File: src/rtl/axi4_lite_pkg.sv
// Shared types for the AXI4-Lite memory responder: response codes, FSM states, arbitration grant.
// Pure type definitions; no latency or backpressure of its own.
package axi4_lite_pkg;

    typedef enum logic [1:0] {
        OKAY   = 2'b00,
        SLVERR = 2'b10
    } resp_t;

    typedef enum logic [2:0] {
        IDLE,
        WR_MEM,
        WR_RESP,
        RD_MEM,
        RD_RESP
    } slave_state_t;

    typedef enum logic {
        READ  = 1'b0,
        WRITE = 1'b1
    } grant_t;

endpackage

File: src/rtl/axi4_lite_hold_reg.sv
// Single-entry valid/ready holding register; a beat is captured on the edge it handshakes, visible next cycle.
// Backpressure: rdy drops while full (and during reset) until clr empties the entry.
module axi4_lite_hold_reg #(
    parameter int WIDTH = 8
) (
    input  logic             clk,
    input  logic             rst,
    input  logic             vld,
    output logic             rdy,
    input  logic [WIDTH-1:0] dat,
    input  logic             clr,
    output logic             full,
    output logic [WIDTH-1:0] hold_dat
);

    assign rdy = ~full & ~rst;

    always_ff @(posedge clk or posedge rst) begin
        if (rst) begin
            full     <= 1'b0;
            hold_dat <= '0;
        end else if (clr) begin
            // Payload is kept; the consumer copies it out on the same edge.
            full <= 1'b0;
        end else if (vld && rdy) begin
            full     <= 1'b1;
            hold_dat <= dat;
        end
    end

endmodule

File: src/rtl/axi4_lite_mem_slave.sv
// AXI4-Lite responder onto a single req/ack memory port, fair read/write arbitration, SLVERR on fault/timeout.
// Latency: AW/W or AR beat to B/R valid is 3 cycles with an immediate ack; one beat per channel buffered, ready low while held.
module axi4_lite_mem_slave
    import axi4_lite_pkg::*;
#(
    parameter int ADDR_WIDTH     = 64,
    parameter int DATA_WIDTH     = 32,
    parameter int TIMEOUT_CYCLES = 16
) (
    input  logic                    i_clk,
    input  logic                    i_arst,
    input  logic [ADDR_WIDTH-1:0]   i_awaddr,
    input  logic                    i_awvalid,
    output logic                    o_awready,
    input  logic [DATA_WIDTH-1:0]   i_wdata,
    input  logic [DATA_WIDTH/8-1:0] i_wstrb,
    input  logic                    i_wvalid,
    output logic                    o_wready,
    output logic [1:0]              o_bresp,
    output logic                    o_bvalid,
    input  logic                    i_bready,
    input  logic [ADDR_WIDTH-1:0]   i_araddr,
    input  logic                    i_arvalid,
    output logic                    o_arready,
    output logic [DATA_WIDTH-1:0]   o_rdata,
    output logic [1:0]              o_rresp,
    output logic                    o_rvalid,
    input  logic                    i_rready,
    output logic                    o_mem_req,
    output logic                    o_mem_we,
    output logic [ADDR_WIDTH-1:0]   o_mem_addr,
    output logic [DATA_WIDTH-1:0]   o_mem_wdata,
    output logic [DATA_WIDTH/8-1:0] o_mem_wstrb,
    input  logic [DATA_WIDTH-1:0]   i_mem_rdata,
    input  logic                    i_mem_ack,
    input  logic                    i_mem_err
);

    localparam int STRB_WIDTH = DATA_WIDTH / 8;
    localparam int CNT_WIDTH  = $clog2(TIMEOUT_CYCLES + 1);
    localparam logic [CNT_WIDTH-1:0] TIMEOUT_LAST = CNT_WIDTH'(TIMEOUT_CYCLES - 1);

    slave_state_t state, state_nxt;
    grant_t       last_grant;

    logic                  aw_full, w_full, ar_full;
    logic [ADDR_WIDTH-1:0] aw_addr_dat, ar_addr_dat;
    logic [DATA_WIDTH-1:0] w_data_dat;
    logic [STRB_WIDTH-1:0] w_strb_dat;

    logic grant_wr, grant_rd, tie;
    logic in_mem, timeout_hit;

    logic [CNT_WIDTH-1:0]  tmo_cnt;
    logic [ADDR_WIDTH-1:0] acc_addr;
    logic [DATA_WIDTH-1:0] acc_wdata;
    logic [STRB_WIDTH-1:0] acc_wstrb;

    logic                  bvalid_q, rvalid_q;
    resp_t                 bresp_q, rresp_q;
    logic [DATA_WIDTH-1:0] rdata_q;

    axi4_lite_hold_reg #(.WIDTH(ADDR_WIDTH)) u_aw_hold (
        .clk      (i_clk),
        .rst      (i_arst),
        .vld      (i_awvalid),
        .rdy      (o_awready),
        .dat      (i_awaddr),
        .clr      (grant_wr),
        .full     (aw_full),
        .hold_dat (aw_addr_dat)
    );

    axi4_lite_hold_reg #(.WIDTH(DATA_WIDTH + STRB_WIDTH)) u_w_hold (
        .clk      (i_clk),
        .rst      (i_arst),
        .vld      (i_wvalid),
        .rdy      (o_wready),
        .dat      ({i_wstrb, i_wdata}),
        .clr      (grant_wr),
        .full     (w_full),
        .hold_dat ({w_strb_dat, w_data_dat})
    );

    axi4_lite_hold_reg #(.WIDTH(ADDR_WIDTH)) u_ar_hold (
        .clk      (i_clk),
        .rst      (i_arst),
        .vld      (i_arvalid),
        .rdy      (o_arready),
        .dat      (i_araddr),
        .clr      (grant_rd),
        .full     (ar_full),
        .hold_dat (ar_addr_dat)
    );

    assign in_mem      = (state == WR_MEM) || (state == RD_MEM);
    assign timeout_hit = (tmo_cnt == TIMEOUT_LAST);

    always_ff @(posedge i_clk or posedge i_arst) begin
        if (i_arst) begin
            state <= IDLE;
        end else begin
            state <= state_nxt;
        end
    end

    always_comb begin
        state_nxt = state;
        grant_wr  = 1'b0;
        grant_rd  = 1'b0;
        tie       = 1'b0;
        unique case (state)
            IDLE: begin
                if (aw_full && w_full && ar_full) begin
                    tie      = 1'b1;
                    grant_wr = (last_grant == READ);
                    grant_rd = (last_grant == WRITE);
                end else if (aw_full && w_full) begin
                    grant_wr = 1'b1;
                end else if (ar_full) begin
                    grant_rd = 1'b1;
                end
                if (grant_wr) begin
                    state_nxt = WR_MEM;
                end else if (grant_rd) begin
                    state_nxt = RD_MEM;
                end
            end
            WR_MEM: begin
                if (i_mem_ack || timeout_hit) begin
                    state_nxt = WR_RESP;
                end
            end
            RD_MEM: begin
                if (i_mem_ack || timeout_hit) begin
                    state_nxt = RD_RESP;
                end
            end
            WR_RESP: begin
                if (i_bready) begin
                    state_nxt = IDLE;
                end
            end
            RD_RESP: begin
                if (i_rready) begin
                    state_nxt = IDLE;
                end
            end
            default: state_nxt = IDLE;
        endcase
    end

    // Copy the granted beat out so the holding registers can take the next one mid-access.
    always_ff @(posedge i_clk or posedge i_arst) begin
        if (i_arst) begin
            last_grant <= READ;
            acc_addr   <= '0;
            acc_wdata  <= '0;
            acc_wstrb  <= '0;
        end else begin
            if (tie) begin
                last_grant <= grant_wr ? WRITE : READ;
            end
            if (grant_wr) begin
                acc_addr  <= aw_addr_dat;
                acc_wdata <= w_data_dat;
                acc_wstrb <= w_strb_dat;
            end else if (grant_rd) begin
                acc_addr  <= ar_addr_dat;
                acc_wdata <= '0;
                acc_wstrb <= '0;
            end
        end
    end

    always_ff @(posedge i_clk or posedge i_arst) begin
        if (i_arst) begin
            tmo_cnt <= '0;
        end else if (in_mem && !i_mem_ack && !timeout_hit) begin
            tmo_cnt <= tmo_cnt + CNT_WIDTH'(1);
        end else begin
            tmo_cnt <= '0;
        end
    end

    // An ack arriving in the final timeout cycle still wins; after that, acks are ignored.
    always_ff @(posedge i_clk or posedge i_arst) begin
        if (i_arst) begin
            bvalid_q <= 1'b0;
            rvalid_q <= 1'b0;
            bresp_q  <= OKAY;
            rresp_q  <= OKAY;
            rdata_q  <= '0;
        end else begin
            unique case (state)
                WR_MEM: begin
                    if (i_mem_ack) begin
                        bvalid_q <= 1'b1;
                        bresp_q  <= i_mem_err ? SLVERR : OKAY;
                    end else if (timeout_hit) begin
                        bvalid_q <= 1'b1;
                        bresp_q  <= SLVERR;
                    end
                end
                RD_MEM: begin
                    if (i_mem_ack) begin
                        rvalid_q <= 1'b1;
                        rresp_q  <= i_mem_err ? SLVERR : OKAY;
                        rdata_q  <= i_mem_rdata;
                    end else if (timeout_hit) begin
                        rvalid_q <= 1'b1;
                        rresp_q  <= SLVERR;
                        rdata_q  <= '0;
                    end
                end
                WR_RESP: begin
                    if (i_bready) begin
                        bvalid_q <= 1'b0;
                    end
                end
                RD_RESP: begin
                    if (i_rready) begin
                        rvalid_q <= 1'b0;
                    end
                end
                default: ;
            endcase
        end
    end

    assign o_bvalid    = bvalid_q;
    assign o_bresp     = bresp_q;
    assign o_rvalid    = rvalid_q;
    assign o_rresp     = rresp_q;
    assign o_rdata     = rdata_q;

    assign o_mem_req   = in_mem;
    assign o_mem_we    = (state == WR_MEM);
    assign o_mem_addr  = in_mem ? acc_addr  : '0;
    assign o_mem_wdata = in_mem ? acc_wdata : '0;
    assign o_mem_wstrb = in_mem ? acc_wstrb : '0;

endmodule
File: config.mk
export PLATFORM = asap7
export DESIGN_NAME = axi4_lite_mem_slave
export DESIGN_NICKNAME = d
export VERILOG_FILES = /design/src/rtl/axi4_lite_pkg.sv /design/src/rtl/axi4_lite_hold_reg.sv /design/src/rtl/axi4_lite_mem_slave.sv
export SDC_FILE = /design/constraint.sdc
export NUM_CORES = 1
export LEC_CHECK = 0
export ABC_AREA = 1
export BUFFER_PORTS_ARGS = -buffer_cell BUFx2_ASAP7_75t_R
export CORE_MARGIN = 1.2
export CORE_UTILIZATION = 45
export CORNER = WC
export DETAILED_ROUTE_END_ITERATION = 12
export PLACE_DENSITY = 0.7
export SLEW_MARGIN = 5
export SYNTH_ARGS = -nofsm -noshare
export SYNTH_HDL_FRONTEND = slang
export SYNTH_SLANG_ARGS = --single-unit
File: constraint.sdc
# times in ps, capacitances in fF
create_clock -name i_clk -period 1370 [get_ports i_clk]
set_input_delay 68.5 -clock i_clk [delete_from_list [all_inputs] [get_ports i_clk]]
set_output_delay 68.5 -clock i_clk [all_outputs]
set_load 5 [all_outputs]
# After elaboration in Yosys (flattened, before gate mapping)
# Cells that the tools add are included.
word_totals:
  latch_bits: 0
  mem_bits_ro: 0
  output_inout_bits: 143
  ram_bits: 0
  regBits: 314
  elab_cells: 113
  memories: 0
classes:
  muxes: 46
  addsub: 1
  shift: 0
  multipliers: 0
  div_mod_pow: 0
  n_reduce_logical: 27
  order_cmp: 0
  bitwise_logic: 10
  eq_ne: 12
ops:
  columns: ["op", "count"]
  rows:
  - ["$mux W64", 3]
  - ["$mux W32", 5]
  - ["$mux W1", 22]
  - ["$mux W3", 6]
  - ["$pmux W3 S5", 1]
  - ["$reduce_bool A2 Y1", 7]
  - ["$mux W4", 3]
  - ["$reduce_and A2 Y1", 5]
  - ["$logic_and A1 B1 Y1", 7]
  - ["$not A1 Y1", 7]
  - ["$eq A3 B2 Y1 const B", 2]
  - ["$mux W2", 3]
  - ["$ne A3 B3 Y1 const B", 2]
  - ["$reduce_and A3 Y1", 2]
  - ["$add A5 B1 Y5 const B", 1]
  - ["$eq A5 B4 Y1 const B", 1]
  - ["$mux W5", 1]
  - ["$reduce_and A5 Y1", 1]
  - ["$ne A2 B1 Y1 const B", 2]
  - ["$ne A2 B2 Y1 const B", 2]
  - ["$pmux W1 S2", 2]
  - ["$and A1 B1 Y1", 3]
  - ["$eq A3 B1 Y1 const B", 1]
  - ["$eq A3 B3 Y1 const B", 1]
  - ["4 further kinds", 6]

# Logic depth before layout (Yosys ltp)
# Gate-level depths: netlist of the first run.
depth:
  ltp_word: 7
  depth_mapped: 9

# Hierarchy
# A second synthesis of the first run with hierarchy kept.
unflattened:
  hier_cells: 1744
  area_unflattened_um2: 269.832
modules_own_cells:
  columns: ["module", "seq_area_each_um2", "cells_each", "n_inst", "area_each_um2"]
  rows:
  - ["axi4_lite_hold_reg (u_ar_hold ...)", 24.640, 359, 2, 59.268]
  - ["axi4_lite_mem_slave", 54.967, 823, 1, 117.981]
  - ["axi4_lite_hold_reg (u_w_hold)", 14.026, 203, 1, 33.315]

# Worst setup path before layout of the first run
# OpenSTA, ideal clock, no wires.
synth_path:
  path_type: "input -> register"
  startpoint: "input i_arst"
  endpoint: "register u_aw_hold.full"
  t_arrival_ps: 1172.8
  cell_stages: 5
  setup_slack_ps: 163.1
  required_time_ps: 1335.9
  path_cell_list: "INVx2 AND3x1 BUFx3 BUFx2 OA21x2"
synth_via:
  elab_chain_cells: 4
synth_rtl:
  columns: ["element", "line_no", "text"]
  rows:
  - ["from (decl)", "axi4_lite_mem_slave.sv:11", "input logic i_arst,"]
  - ["$not A1 Y1", "axi4_lite_hold_reg.sv:16", "assign rdy = ~full & ~rst;"]
  - ["$and A1 B1 Y1", "axi4_lite_hold_reg.sv:16", null]
  - ["$logic_and A1 B1 Y1", "axi4_lite_hold_reg.sv:25", "end else if (vld && rdy) begin"]
  - ["$reduce_bool A2 Y1 (no line)", null, null]
  - ["to (signal assigned)", "axi4_lite_hold_reg.sv:20", "full <= 1'b0;"]
  - ["to (signal assigned)", "axi4_lite_hold_reg.sv:24", "full <= 1'b0;"]
  - ["to (signal assigned)", "axi4_lite_hold_reg.sv:26", "full <= 1'b1;"]
  - ["to (decl)", "axi4_lite_hold_reg.sv:12", "output logic full,"]
# No other way between the ends.
# A chain may end at the register's enable or synchronous reset.

# Worst setup path in the final report of the first run
layout_path:
  startpoint: "register state[0]"
  endpoint: "output o_mem_addr[15]"
layout_via:
  elab_chain_cells: 3
layout_rtl:
  columns: ["element", "line_no", "text"]
  rows:
  - ["from (decl)", "axi4_lite_mem_slave.sv:43", "slave_state_t state, state_nxt;"]
  - ["from (signal assigned)", "axi4_lite_mem_slave.sv:103", "state <= state_nxt;"]
  - ["$eq A3 B1 Y1 or $eq A3 B2 Y1 (tied branches)", "axi4_lite_mem_slave.sv:96", "assign in_mem = (state == WR_MEM) || (state == RD_MEM);"]
  - ["$logic_or A1 B1 Y1 *", "axi4_lite_mem_slave.sv:96", null]
  - ["$mux W64 *", "axi4_lite_mem_slave.sv:239", "assign o_mem_addr = in_mem ? acc_addr : '0;"]
  - ["to (decl)", "axi4_lite_mem_slave.sv:31", "output logic [ADDR_WIDTH-1:0] o_mem_addr,"]
# Every way passes the cells marked *; elsewhere a longest branch is shown, timed or not.

==> metrics.md, run 1 <==
| Metric | Value |
|---|---|
| Fin crit period | 746 ps |
| Area of the core | 482 sq um |
| RSZ-0062 raised after global routing | false |
| Clock sinks | 312 |
| Net switching power | approximately 0.00043 W |
| Vias in the first global route | 15,800 |
| Clock share of power | 14.4% |
| H-tree Lvls | 1 |
| Fmax | 1340 MHz |
| Combinational power share | 48.2% |
| Internal power | 0.000629 W |
| Final nets | 2,596 |
| GRT Overall Usage | slightly above 10% |
| Gpl congestion | roughly 0.53 |
| Max Cap Violations | 0 |
| Vias | ~17,000 |
| Antenna-violating nets left | 0 |
| Leakage | 2630 nW |
| CTS clk-pin slew, worst paths | 23 ps |
| Synth Register Bits | 312 |
| Ys async rst share | 100% |
| Buffers on Ports | 345 |
| # setup viols final | 0 |
| Worst Path Required | 1302 ps |
| Final TNS setup | 0 ps |
| Starting DRT DRC Count | ~440 |
| Crit path DAT | 677 ps |
| Area Growth Syn to Fin | 29.0% |
| Multi-input gate area | 78.5 sq um |
| Slew of the pin with the lowest slew margin | 278 ps |
| Fillers | 2,340 |
| Worst-skew pair later-pin latency | approximately 130 ps |
| Setup Skew | 12.9 ps |
| Rel. slew slack | 13.0% |
| Seq/Total Area, Yosys | between 50% and 60% |
| Std cell rows | 81 |
| First-pass GRT wire length | just over 8000 um |
| Most instantiated cells after synthesis | 312 x DFFASRHQNx1, 263 x AO21x1, 204 x AND3x1 |
| CP Class | reg -> out |
| Post-CTS Setup Bufs | 0 |
| Die Y | 24.5 um |
| HP Class | in -> reg |
| Register area | 118 sq um |
| Drt first pass iters | 4 |
| Starting Density | 45.6% |
| # resized after CTS | 0 |
| Main area contributors after synthesis | DFFASRHQNx1 54%, AO21x1 10%, AND3x1 8.1% |
| Final worst path period share | a little over half |
| Largest net degree at the start of global routing | a little over 100 |
| DRC | 0 |
| Hold Vio Cnt, Final | 0 |
| Crit. End Element | primary output |
| Die area | 600 sq um |
| Cell taking the most area after synthesis | DFFASRHQNx1 |
| Most used flip-flop cell after synthesis | DFFASRHQNx1 |
| Peak VDD IR | 2.35 mV |
| Die W | 24.5 um |
| Yosys Warn Count | 1 |
| Worst Setup Start Kind | register |
| Hpwl dp | 3460 um |
| Total Power | 0.00106 W |
| Fraction of power consumed by sequential logic | 37.4% |
| CTS Buffer Depth | 3 |
| Num CTS Buffers | 19 |
| Run status | complete, no violations |
| Synth unique cells | 29 |
| Final Slew Violations | 0 |
| Proportion of netlist area held by the largest area contributor | between 50% and 60% |
| Clock root buffer | BUFx8 |
| Post-Syn Area | 220 sq um |
| Most numerous cell in the Yosys netlist | DFFASRHQNx1 |
| Share of cells above drive strength 1 | a little under a third |
| WL final | 5320 um |
| Sw Share | 40.3% |
| CTS tree | built |
| Crit path max fanout | 66 |
| Diode count | 0 |
| Syn Area/Cell | ~0.15 sq um |
| Cell count after synthesis | between 1,500 and 2,000 |
| Cell Pwr Density | 3730 mW/mm^2 |
| WL/cell | 2.08 um |
| DP Area | between 200 and 300 sq um |
| IO Count | 348 |
| Gr ovfl total | 0 |
| Via density | 6.62 |
| Design Area, Final | 283 sq um |
[layout by cell type, fill, tap and decap left out, drive strengths merged]
cell type,instances
NOR3,3
OA21,3
XOR2,1
TIELO,2
AO21,263
AND4,1
AO32,36
BUF,735
NAND3,2
NOR2,174
CKINVDC,1
AOI21,5
NAND2,78
DFFASRHQN,312
TIEHI,312
AND2,2
INV,194
OAI21,69
OR3,4
AND3,204
[flip-flops by register name, summed over array words and instances, names as in the netlist]
signal	flops
acc_addr	64
u_ar_hold.hold_dat	64
u_aw_hold.hold_dat	64
u_w_hold.hold_dat	36
acc_wdata	32
o_rdata	32
tmo_cnt	5
acc_wstrb	4
state	3
last_grant	1
o_bresp	1
o_bvalid	1
o_rresp	1
o_rvalid	1
u_ar_hold.full	1
u_aw_hold.full	1
u_w_hold.full	1
[power by group through the flow]
stage | sequential [W] | clock (W) | combinational [W]
detailed placement | 0.000399 | 0 | 0.000493
CTS | 0.000396 | 0.000155 | 0.000508
global placement | 0.000399 | 0 | 0.000487
finish | 0.000396 | 0.000152 | 0.000509
global route | 0.000401 | 0.000161 | 0.000534
floorplan | 0.000392 | 0 | 0.000449
[kinds of logic (layout without fill, tap and decap cells)]
kind of cell	after synthesis	count (layout)	synth area share, %
xor gates and xnor gates	1	1	0.0730
and+or+nand+nor	468	468	19.2
other	2	314	0.0398
AOI/OAI and AO/OA	376	376	16.5
buffers and inverters	347	930	10.3
DFF	312	312	53.9
[layout make-up]
cell class	count	area share (%)
tie	314	4.85
multi-input combinational	845	27.7
clock buffer	28	2.39
inverter	192	3.06
tap	162	1.67
sequential	312	41.8
clock inverter	3	0.175
timing repair buffer	707	18.4
[stage by stage]
stage / hold slack (ps) / setup slack, ps / std cells / util, %
floorplan: 79.1 / 163 / 1818 / -
global placement: 83.1 / 681 / 2187 / 52.1
detailed placement: 84.0 / 667 / 2187 / 52.1
CTS: 0.0588 / 623 / 2543 / 58.5
global route: 0.0932 / 599 / 2563 / 58.8
finish: 6.02 / 624 / 2563 / 58.8
[final timing paths]
kind                                   start                      to  slack [ps]  cells past startpoint
worst max-delay path                state[0]          o_mem_addr[15]         624                      4
worst min-delay path            i_awaddr[55]  u_aw_hold.hold_dat[55]           6                      3
worst max register to register      state[0]            acc_addr[26]         645                      6
worst min register to register      o_bvalid                o_bvalid          83                      1
max in group asynchronous             i_arst  u_ar_hold.hold_dat[17]        1097                      3
min in group asynchronous             i_arst          u_aw_hold.full           9                      2
[routing by layer]
layer  GRT usage, %  wire [um]  vias to the layer above
M7                0          0                        -
M6                0          0                        0
M5             2.49        232                        0
M4             2.88        633                      233
M3             22.1       2650                     1210
M2             23.3       1800                     9221
M1                -          -                     6295
[critical path, stage by stage, from the launching register on]
cell         delay (ps)
DFFASRHQNx1         148
INVx4               123
BUFx2               145
AND3x1               70
BUFx2                47
[what timing repair did]
action	4_1_cts	5_1_grt
hold buffers	325	20
hold endpoints to repair	196	20
setup endpoints to repair	0	0
Power figures use the tool's default switching activity.
==> run 2, diff against run 1 <==
Settings changed: ABC_AREA 1 to 0, PLACE_DENSITY 0.7 to 0.73.
Clock period 1370 ps to 680 ps, I/O delays scaled along.
==> run 2 against run 1 <==
Clock skew down 0.93 ps. Worst hold slack worse by 5.4 ps. Combinational power up 130%. Area after synthesis down 5.7%. Sequential power up 120%. Via count down 2.3%. Critical endpoint is now o_mem_addr[29]. Largest power group unchanged. Highest routed layer unchanged.
==> metrics.md, run 2 <==
| Metric | Value |
|---|---|
| Run status | complete, no violations |
| Peak VDD IR | 4.00 mV (+70%) |
| Seq/Total Area, Yosys | 57.1% (+3.2 points) |
| Gr ovfl total | 0 (unchanged) |
| Area Growth Syn to Fin | 41.7% |
| Final worst path period share | 91.4% |
| Worst-skew pair later-pin latency | 126 ps (about the same) |
| Rel. slew slack | 13.5% (+0.51 points) |
| Largest net degree at the start of global routing | 79 (-23%) |
| Slew of the pin with the lowest slew margin | 277 ps (-1.63 ps) |
| RSZ-0062 raised after global routing | false |
| Antenna-violating nets left | 0 (unchanged) |
| CP Class | reg -> out |
| DRC | 0 (unchanged) |
| Most used flip-flop cell after synthesis | DFFASRHQNx1 |
| Most frequent cells in the layout | 950 x BUFx2, 312 x DFFASRHQNx1, 312 x TIEHIx1 |
| Crit path to | o_mem_addr[29] |
| Hold Path Depth | 6 (+3) |
| WL/cell | 2.04 um (-1.8%) |
| Synth unique cells | 29 (unchanged) |
| Final Slew Violations | 0 (unchanged) |
| Max Cap Violations | 0 (unchanged) |
| Proportion of netlist area held by the largest area contributor | 57.1% (+3.2 points) |
| Crit path DAT | 588 ps (-90 ps) |
| Worst Setup Start Kind | register |
| Cell count after synthesis | 1,237 (-18%) |
| Final nets | 2,616 (+0.77%) |
| # setup viols final | 0 (unchanged) |
| Yosys Warn Count | 1 (unchanged) |
| Worst R2R Path Depth | 5 (-1) |
| Num CTS Buffers | 18 (-1) |
| Area of the core | 450 sq um (-6.5%) |
| Vias in the first global route | 14,700 (-7.4%) |
| Fin crit period | approximately 620 ps |
| IO Count | 348 (unchanged) |
| Syn Area/Cell | 0.167 sq um (+15%) |
| Fmax | 1610 MHz |
| Crit. End Element | primary output |
| First-pass GRT wire length | 7700 um (-6.0%) |
| Drt first pass iters | 4 (unchanged) |
| Most instantiated cells after synthesis | 312 x DFFASRHQNx1, 238 x NAND2x1, 233 x OA21x2 |
| GRT Overall Usage | 10.3% (-0.096 points) |
| CTS tree | built |
| Commonest non-fill, non-tap cell in the layout | BUFx2 |
| Hold Vio Cnt, Final | 0 (unchanged) |
| Cell taking the most area after synthesis | DFFASRHQNx1 |
| CTS Buffer Depth | 3 (unchanged) |
| Gpl congestion | 0.544 (+2.9%) |
| Die W | 23.9 um (-2.6%) |
| Ys async rst share | 100% (unchanged) |
| R2r setup slk | 152 ps (-493 ps) |
| Cell Pwr Density | 8060 mW/mm^2 (+120%) |
| Setup Skew | 12.0 ps (-0.934 ps) |
| Die area | 569 sq um (-5.1%) |
| Total Power | 0.00237 W (+120%) |
| Die Y | 23.9 um (-2.6%) |
| Via density | 6.43 (-2.8%) |
| Worst Path Required | 646 ps (-656 ps) |
| Hpwl dp | 3350 um (-3.4%) |
| Share of cells above drive strength 1 | 51.6% (+20 points) |
| Starting Density | 46.0% (+0.42 points) |
| Clock sinks | 312 (unchanged) |
| Main area contributors after synthesis | DFFASRHQNx1 57%, OA21x2 11%, NAND2x1 10% |
| Buffers on Ports | 345 (unchanged) |
| RR Startpoint | state[2] |
| Crit path max fanout | 50 (-24%) |
| WL final | 5250 um (-1.3%) |
| DP Area | 243 sq um (-2.9%) |
| Crit path from | state[0] |
| HP Class | in -> reg |
| Post-Syn Area | 207 sq um (-5.7%) |
| Diode count | 0 (unchanged) |
| Reg2reg end | acc_addr[9] |
| Design Area, Final | 294 sq um (+3.7%) |
| Synth Register Bits | 312 (unchanged) |
| Largest registers | acc_addr x64, u_ar_hold.hold_dat x64, u_aw_hold.hold_dat x64 |
| H-tree Lvls | 1 (unchanged) |
| Clock root buffer | BUFx8 |
| Most numerous cell in the Yosys netlist | DFFASRHQNx1 |
| CTS clk-pin slew, worst paths | 27 ps (+4 ps) |
| Vias | 16,600 (-2.3%) |
| Std cell rows | 78 (-3.7%) |
| Leakage | 2800 nW (+6.5%) |
| Final TNS setup | 0 ps (unchanged) |
| Starting DRT DRC Count | 389 (-11%) |
-- run 2: final cells by class --
cell class              count  area, sq um
clock buffers              24         6.33
clock inverters             4        0.321
fillers                  2037          157
inverters                  46         2.19
multi-input cells         750         76.7
flip-flops and latches    312          118
well taps                 156         4.55
tie cells                 314         13.7
repair buffers            969         71.6
-- run 2: worst min-delay path by stage --
stage                start  slack (ps)                     end
6_report          i_rready         0.6                state[2]
5_1_grt           i_rready           1                state[2]
4_1_cts        i_wdata[12]         -59   u_w_hold.hold_dat[12]
3_5_place_dp        i_arst          65   u_aw_hold.hold_dat[9]
3_3_place_gp        i_arst          65  u_aw_hold.hold_dat[11]
2_1_floorplan  i_araddr[0]          49   u_ar_hold.hold_dat[0]
-- run 2: metrics by stage --
step                      instances  hold WS (ps)  worst slack, ps  utilization, %
after global routing           2575          1.42             28.9            65.2
after global placement         1951          65.3              171            54.1
final                          2575         0.606             58.5            65.2
after floorplan                1549          48.8             3.84               -
after detailed placement       1951          65.2              159            54.1
after CTS                      2378         -58.9             59.4            62.0
-- run 2: per-layer routing --
metal / global-route usage, % / vias to the layer above / routed length, um
M1: - / 6137 / -
M2: 23.5 / 9001 / 1700
M3: 21.4 / 1187 / 2660
M4: 3.02 / 236 / 624
M5: 2.61 / 0 / 263
M6: 0 / 0 / 0
M7: 0 / - / 0
-- run 2: kinds of logic after synthesis --
family | Yosys count | share of synthesized area [%]
buf+inv | 173 | 5.85
compound gates | 378 | 21.0
other cells | 2 | 0.0422
flops | 312 | 57.1
xor+xnor | 2 | 0.155
simple gates | 370 | 15.8
-- run 2: worst max-delay path: stages (launching register included) --
cell	delay, ps
DFFASRHQNx1	111
INVx1	43
NAND2x1	55
BUFx5	120
NOR2x1	51
BUFx2	55
-- run 2: power by group --
| part | internal, W | switching (W) |
|---|---|---|
| clock | 0.000154 | 0.000142 |
| combinational | 0.000570 | 0.000609 |
| sequential | 0.000723 | 0.000165 |
-- run 2: repair_timing --
| item | in CTS | in global routing |
|---|---|---|
| hold endpoints to repair | 251 | 69 |
| hold buffers | 399 | 197 |
| setup buffers | 0 | 0 |
==> run 3, diff against run 2 <==
Settings changed: CTS_BUF_LIST set to BUFx4_ASAP7_75t_R BUFx8_ASAP7_75t_R.
==> run 3 against run 2 <==
Sequential power about the same. Clock skew decreased by 3.5 ps. Highest routed layer unchanged. Wire length increased by 1.2%. Cell count rose by 1.5%. Sequential share of layout area down 0.52 points. Critical path depth is 1 lower.
==> metrics.md, run 3 (synthesis results as in run 2) <==
| Metric | Value |
|---|---|
| CTS clk-pin slew, worst paths | 22 ps (-5 ps) |
| CP Class | reg -> out |
| Via density | 6.41 (-0.40%) |
| Die area | 569 sq um (unchanged) |
| Worst-skew pair later-pin latency | 119 ps (-7 ps) |
| Area of the core | 450 sq um (unchanged) |
| Fin Hold WS | 6.32 ps (+5.71 ps) |
| Vias in the first global route | 14,900 (+2.0%) |
| Setup Skew | 8.47 ps (-3.48 ps) |
| Run status | complete, no violations |
| CTS Buffer Depth | 3 (unchanged) |
| Register area | 118 sq um (unchanged) |
| Peak VDD IR | 3.92 mV (-1.9%) |
| H-tree Lvls | 2 (+1) |
| Most frequent cells in the layout | 947 x BUFx2, 312 x DFFASRHQNx1, 312 x TIEHIx1 |
| Total Power | 0.00245 W (+3.5%) |
| Largest registers | acc_addr x64, u_ar_hold.hold_dat x64, u_aw_hold.hold_dat x64 |
| Core Util, Final | 66.0% (+0.84 points) |
| WL/cell | 2.03 um (-0.31%) |
| HP Class | in -> reg |
| # setup viols final | 0 (unchanged) |
| Hold Vio Cnt, Final | 0 (unchanged) |
| Hold wc startpoint | i_mem_err |
| Area Growth Syn to Fin | 43.6% |
| Starting Density | 46.0% (unchanged) |
| Hpwl dp | 3350 um (unchanged) |
| CP top delay family | buffers and inverters |
| Fillers | 2,028 (-0.44%) |
| Die W | 23.9 um (unchanged) |
| First-pass GRT wire length | 7840 um (+1.9%) |
| Std cell rows | 78 (unchanged) |
| Antenna-violating nets left | 0 (unchanged) |
| GRT Overall Usage | 10.6% (+0.29 points) |
| Die Y | 23.9 um (unchanged) |
| Crit-path cells | NAND2x1 -> BUFx5 -> NOR2x1 -> BUFx2 |
| Internal power | 0.00152 W (+5.1%) |
| Gpl congestion | 0.544 (unchanged) |
| Multi-input gate area | 76.7 sq um (unchanged) |
| Clock root buffer | BUFx8 |
| Sw Share | 37.8% (-0.93 points) |
| Global-route M4 utilization | 3.86% (+0.83 points) |
| Diode count | 0 (unchanged) |
| Fmax | 1640 MHz (+1.7%) |
| WP buf/inv | 2 (-1) |
| Crit path max fanout | 50 (unchanged) |
| Max Cap Violations | 0 (unchanged) |
| Clock sinks | 312 (unchanged) |
| Worst Setup Start Kind | register |
| Drt first pass iters | 4 (unchanged) |
| Net switching power | 0.000926 W (+1.0%) |
| GRT M3 Usage | 21.4% (about the same) |
| RR Startpoint | state[2] |
| Num CTS Buffers | 40 (+22) |
| Rel. slew slack | 6.67% (-6.9 points) |
| Fraction of power consumed by sequential logic | 36.3% (-1.3 points) |
| DP Area | 243 sq um (unchanged) |
| Leakage | 2850 nW (+1.9%) |
| Final nets | 2,637 (+0.80%) |
| RSZ-0062 raised after global routing | false |
| Slowest CP cell | DFFASRHQNx1 |
| Buffers on Ports | 345 (unchanged) |
| WL final | 5310 um (+1.2%) |
| Global Route M2 Usage | 23.6% (+0.17 points) |
| GRT busiest layer | M2 |
| Starting DRT DRC Count | 325 (-16%) |
| Crit path DAT | 577 ps (-10 ps) |
| Final TNS setup | 0 ps (unchanged) |
| Final worst path period share | 89.9% (-1.5 points) |
| IO Count | 348 (unchanged) |
| Share of cells above drive strength 1 | 52.3% (+0.75 points) |
| Commonest non-fill, non-tap cell in the layout | BUFx2 |
| Vias | 16,700 (+1.1%) |
| Clock share of power | 15.3% (+2.8 points) |
| Largest net degree at the start of global routing | 79 (unchanged) |
| Cell Pwr Density | 8230 mW/mm^2 (+2.2%) |
| Crit path from | state[2] |
| Final Slew Violations | 0 (unchanged) |
| Crit. End Element | primary output |
| Design Area, Final | 297 sq um (+1.3%) |
| CP peak stage delay | 134 ps (+14 ps) |
| Combinational power share | 48.4% (-1.5 points) |
| CTS tree | built |
| Gr ovfl total | 0 (unchanged) |
| DRC | 0 (unchanged) |
| Fin crit period | 611 ps (-10.3 ps) |
| Slew of the pin with the lowest slew margin | 299 ps (+22.0 ps) |
| Worst Path Required | 646 ps (about the same) |
[run 3: cell count changes in the layout (fill, tap and decap cells not counted)]
cell	change
BUFx2	-3
INVx3	-2
INVx4	-1
INVx2	+2
BUFx4	+12
BUFx8	+46
BUFx16f	-16
[run 3: power by group through the flow]
stage	sequential, W	combinational (W)	clock, W
floorplan	0.000874	0.000860	0
CTS	0.000886	0.00112	0.000380
detailed placement	0.000894	0.00100	0
finish	0.000889	0.00118	0.000376
global placement	0.000891	0.000994	0
global route	0.000899	0.00124	0.000395
[run 3: repair_timing]
action,in CTS,in global routing
setup buffers,0,0
hold endpoints to repair,251,67
hold buffers,405,190
[run 3: path summary, 6_finish.rpt]
path | to | slack, ps | cells past startpoint
setup reg to reg | acc_addr[9] | 152 | 5
hold / removal | o_bresp[1] | 6 | 5
setup / recovery | o_mem_addr[24] | 69 | 4
hold reg to reg | o_rresp[1] | 84 | 1
min in group asynchronous | u_aw_hold.hold_dat[11] | 30 | 5
max in group asynchronous | u_w_hold.hold_dat[31] | 377 | 6
[run 3: cell type report]
class | instances | share of cell area (%)
clock inverters | 3 | 0.0686
flip-flops and latches | 312 | 39.8
well taps | 156 | 1.53
inverters | 46 | 0.735
multi-input cells | 750 | 25.8
clock buffers | 64 | 3.47
tie cells | 314 | 4.62
repair buffers | 968 | 24.0
[run 3: stage by stage]
step                      instances  setup WS (ps)
after floorplan                1549           3.84
after CTS                      2423           61.1
after global placement         1951            171
final                          2613           68.7
after global routing           2613           33.6
after detailed placement       1951            159
[run 3: per-layer routing]
metal	up-vias	routed length, um
M4	257	635
M5	0	264
M6	0	0
M2	9122	1750
M1	6196	-
M7	-	0
M3	1164	2660
[run 3: worst min-delay path, stage by stage]
cell	delay [ps]
BUFx2	23
BUFx2	27
INVx1	13
AND3x1	37
AOI21x1	13
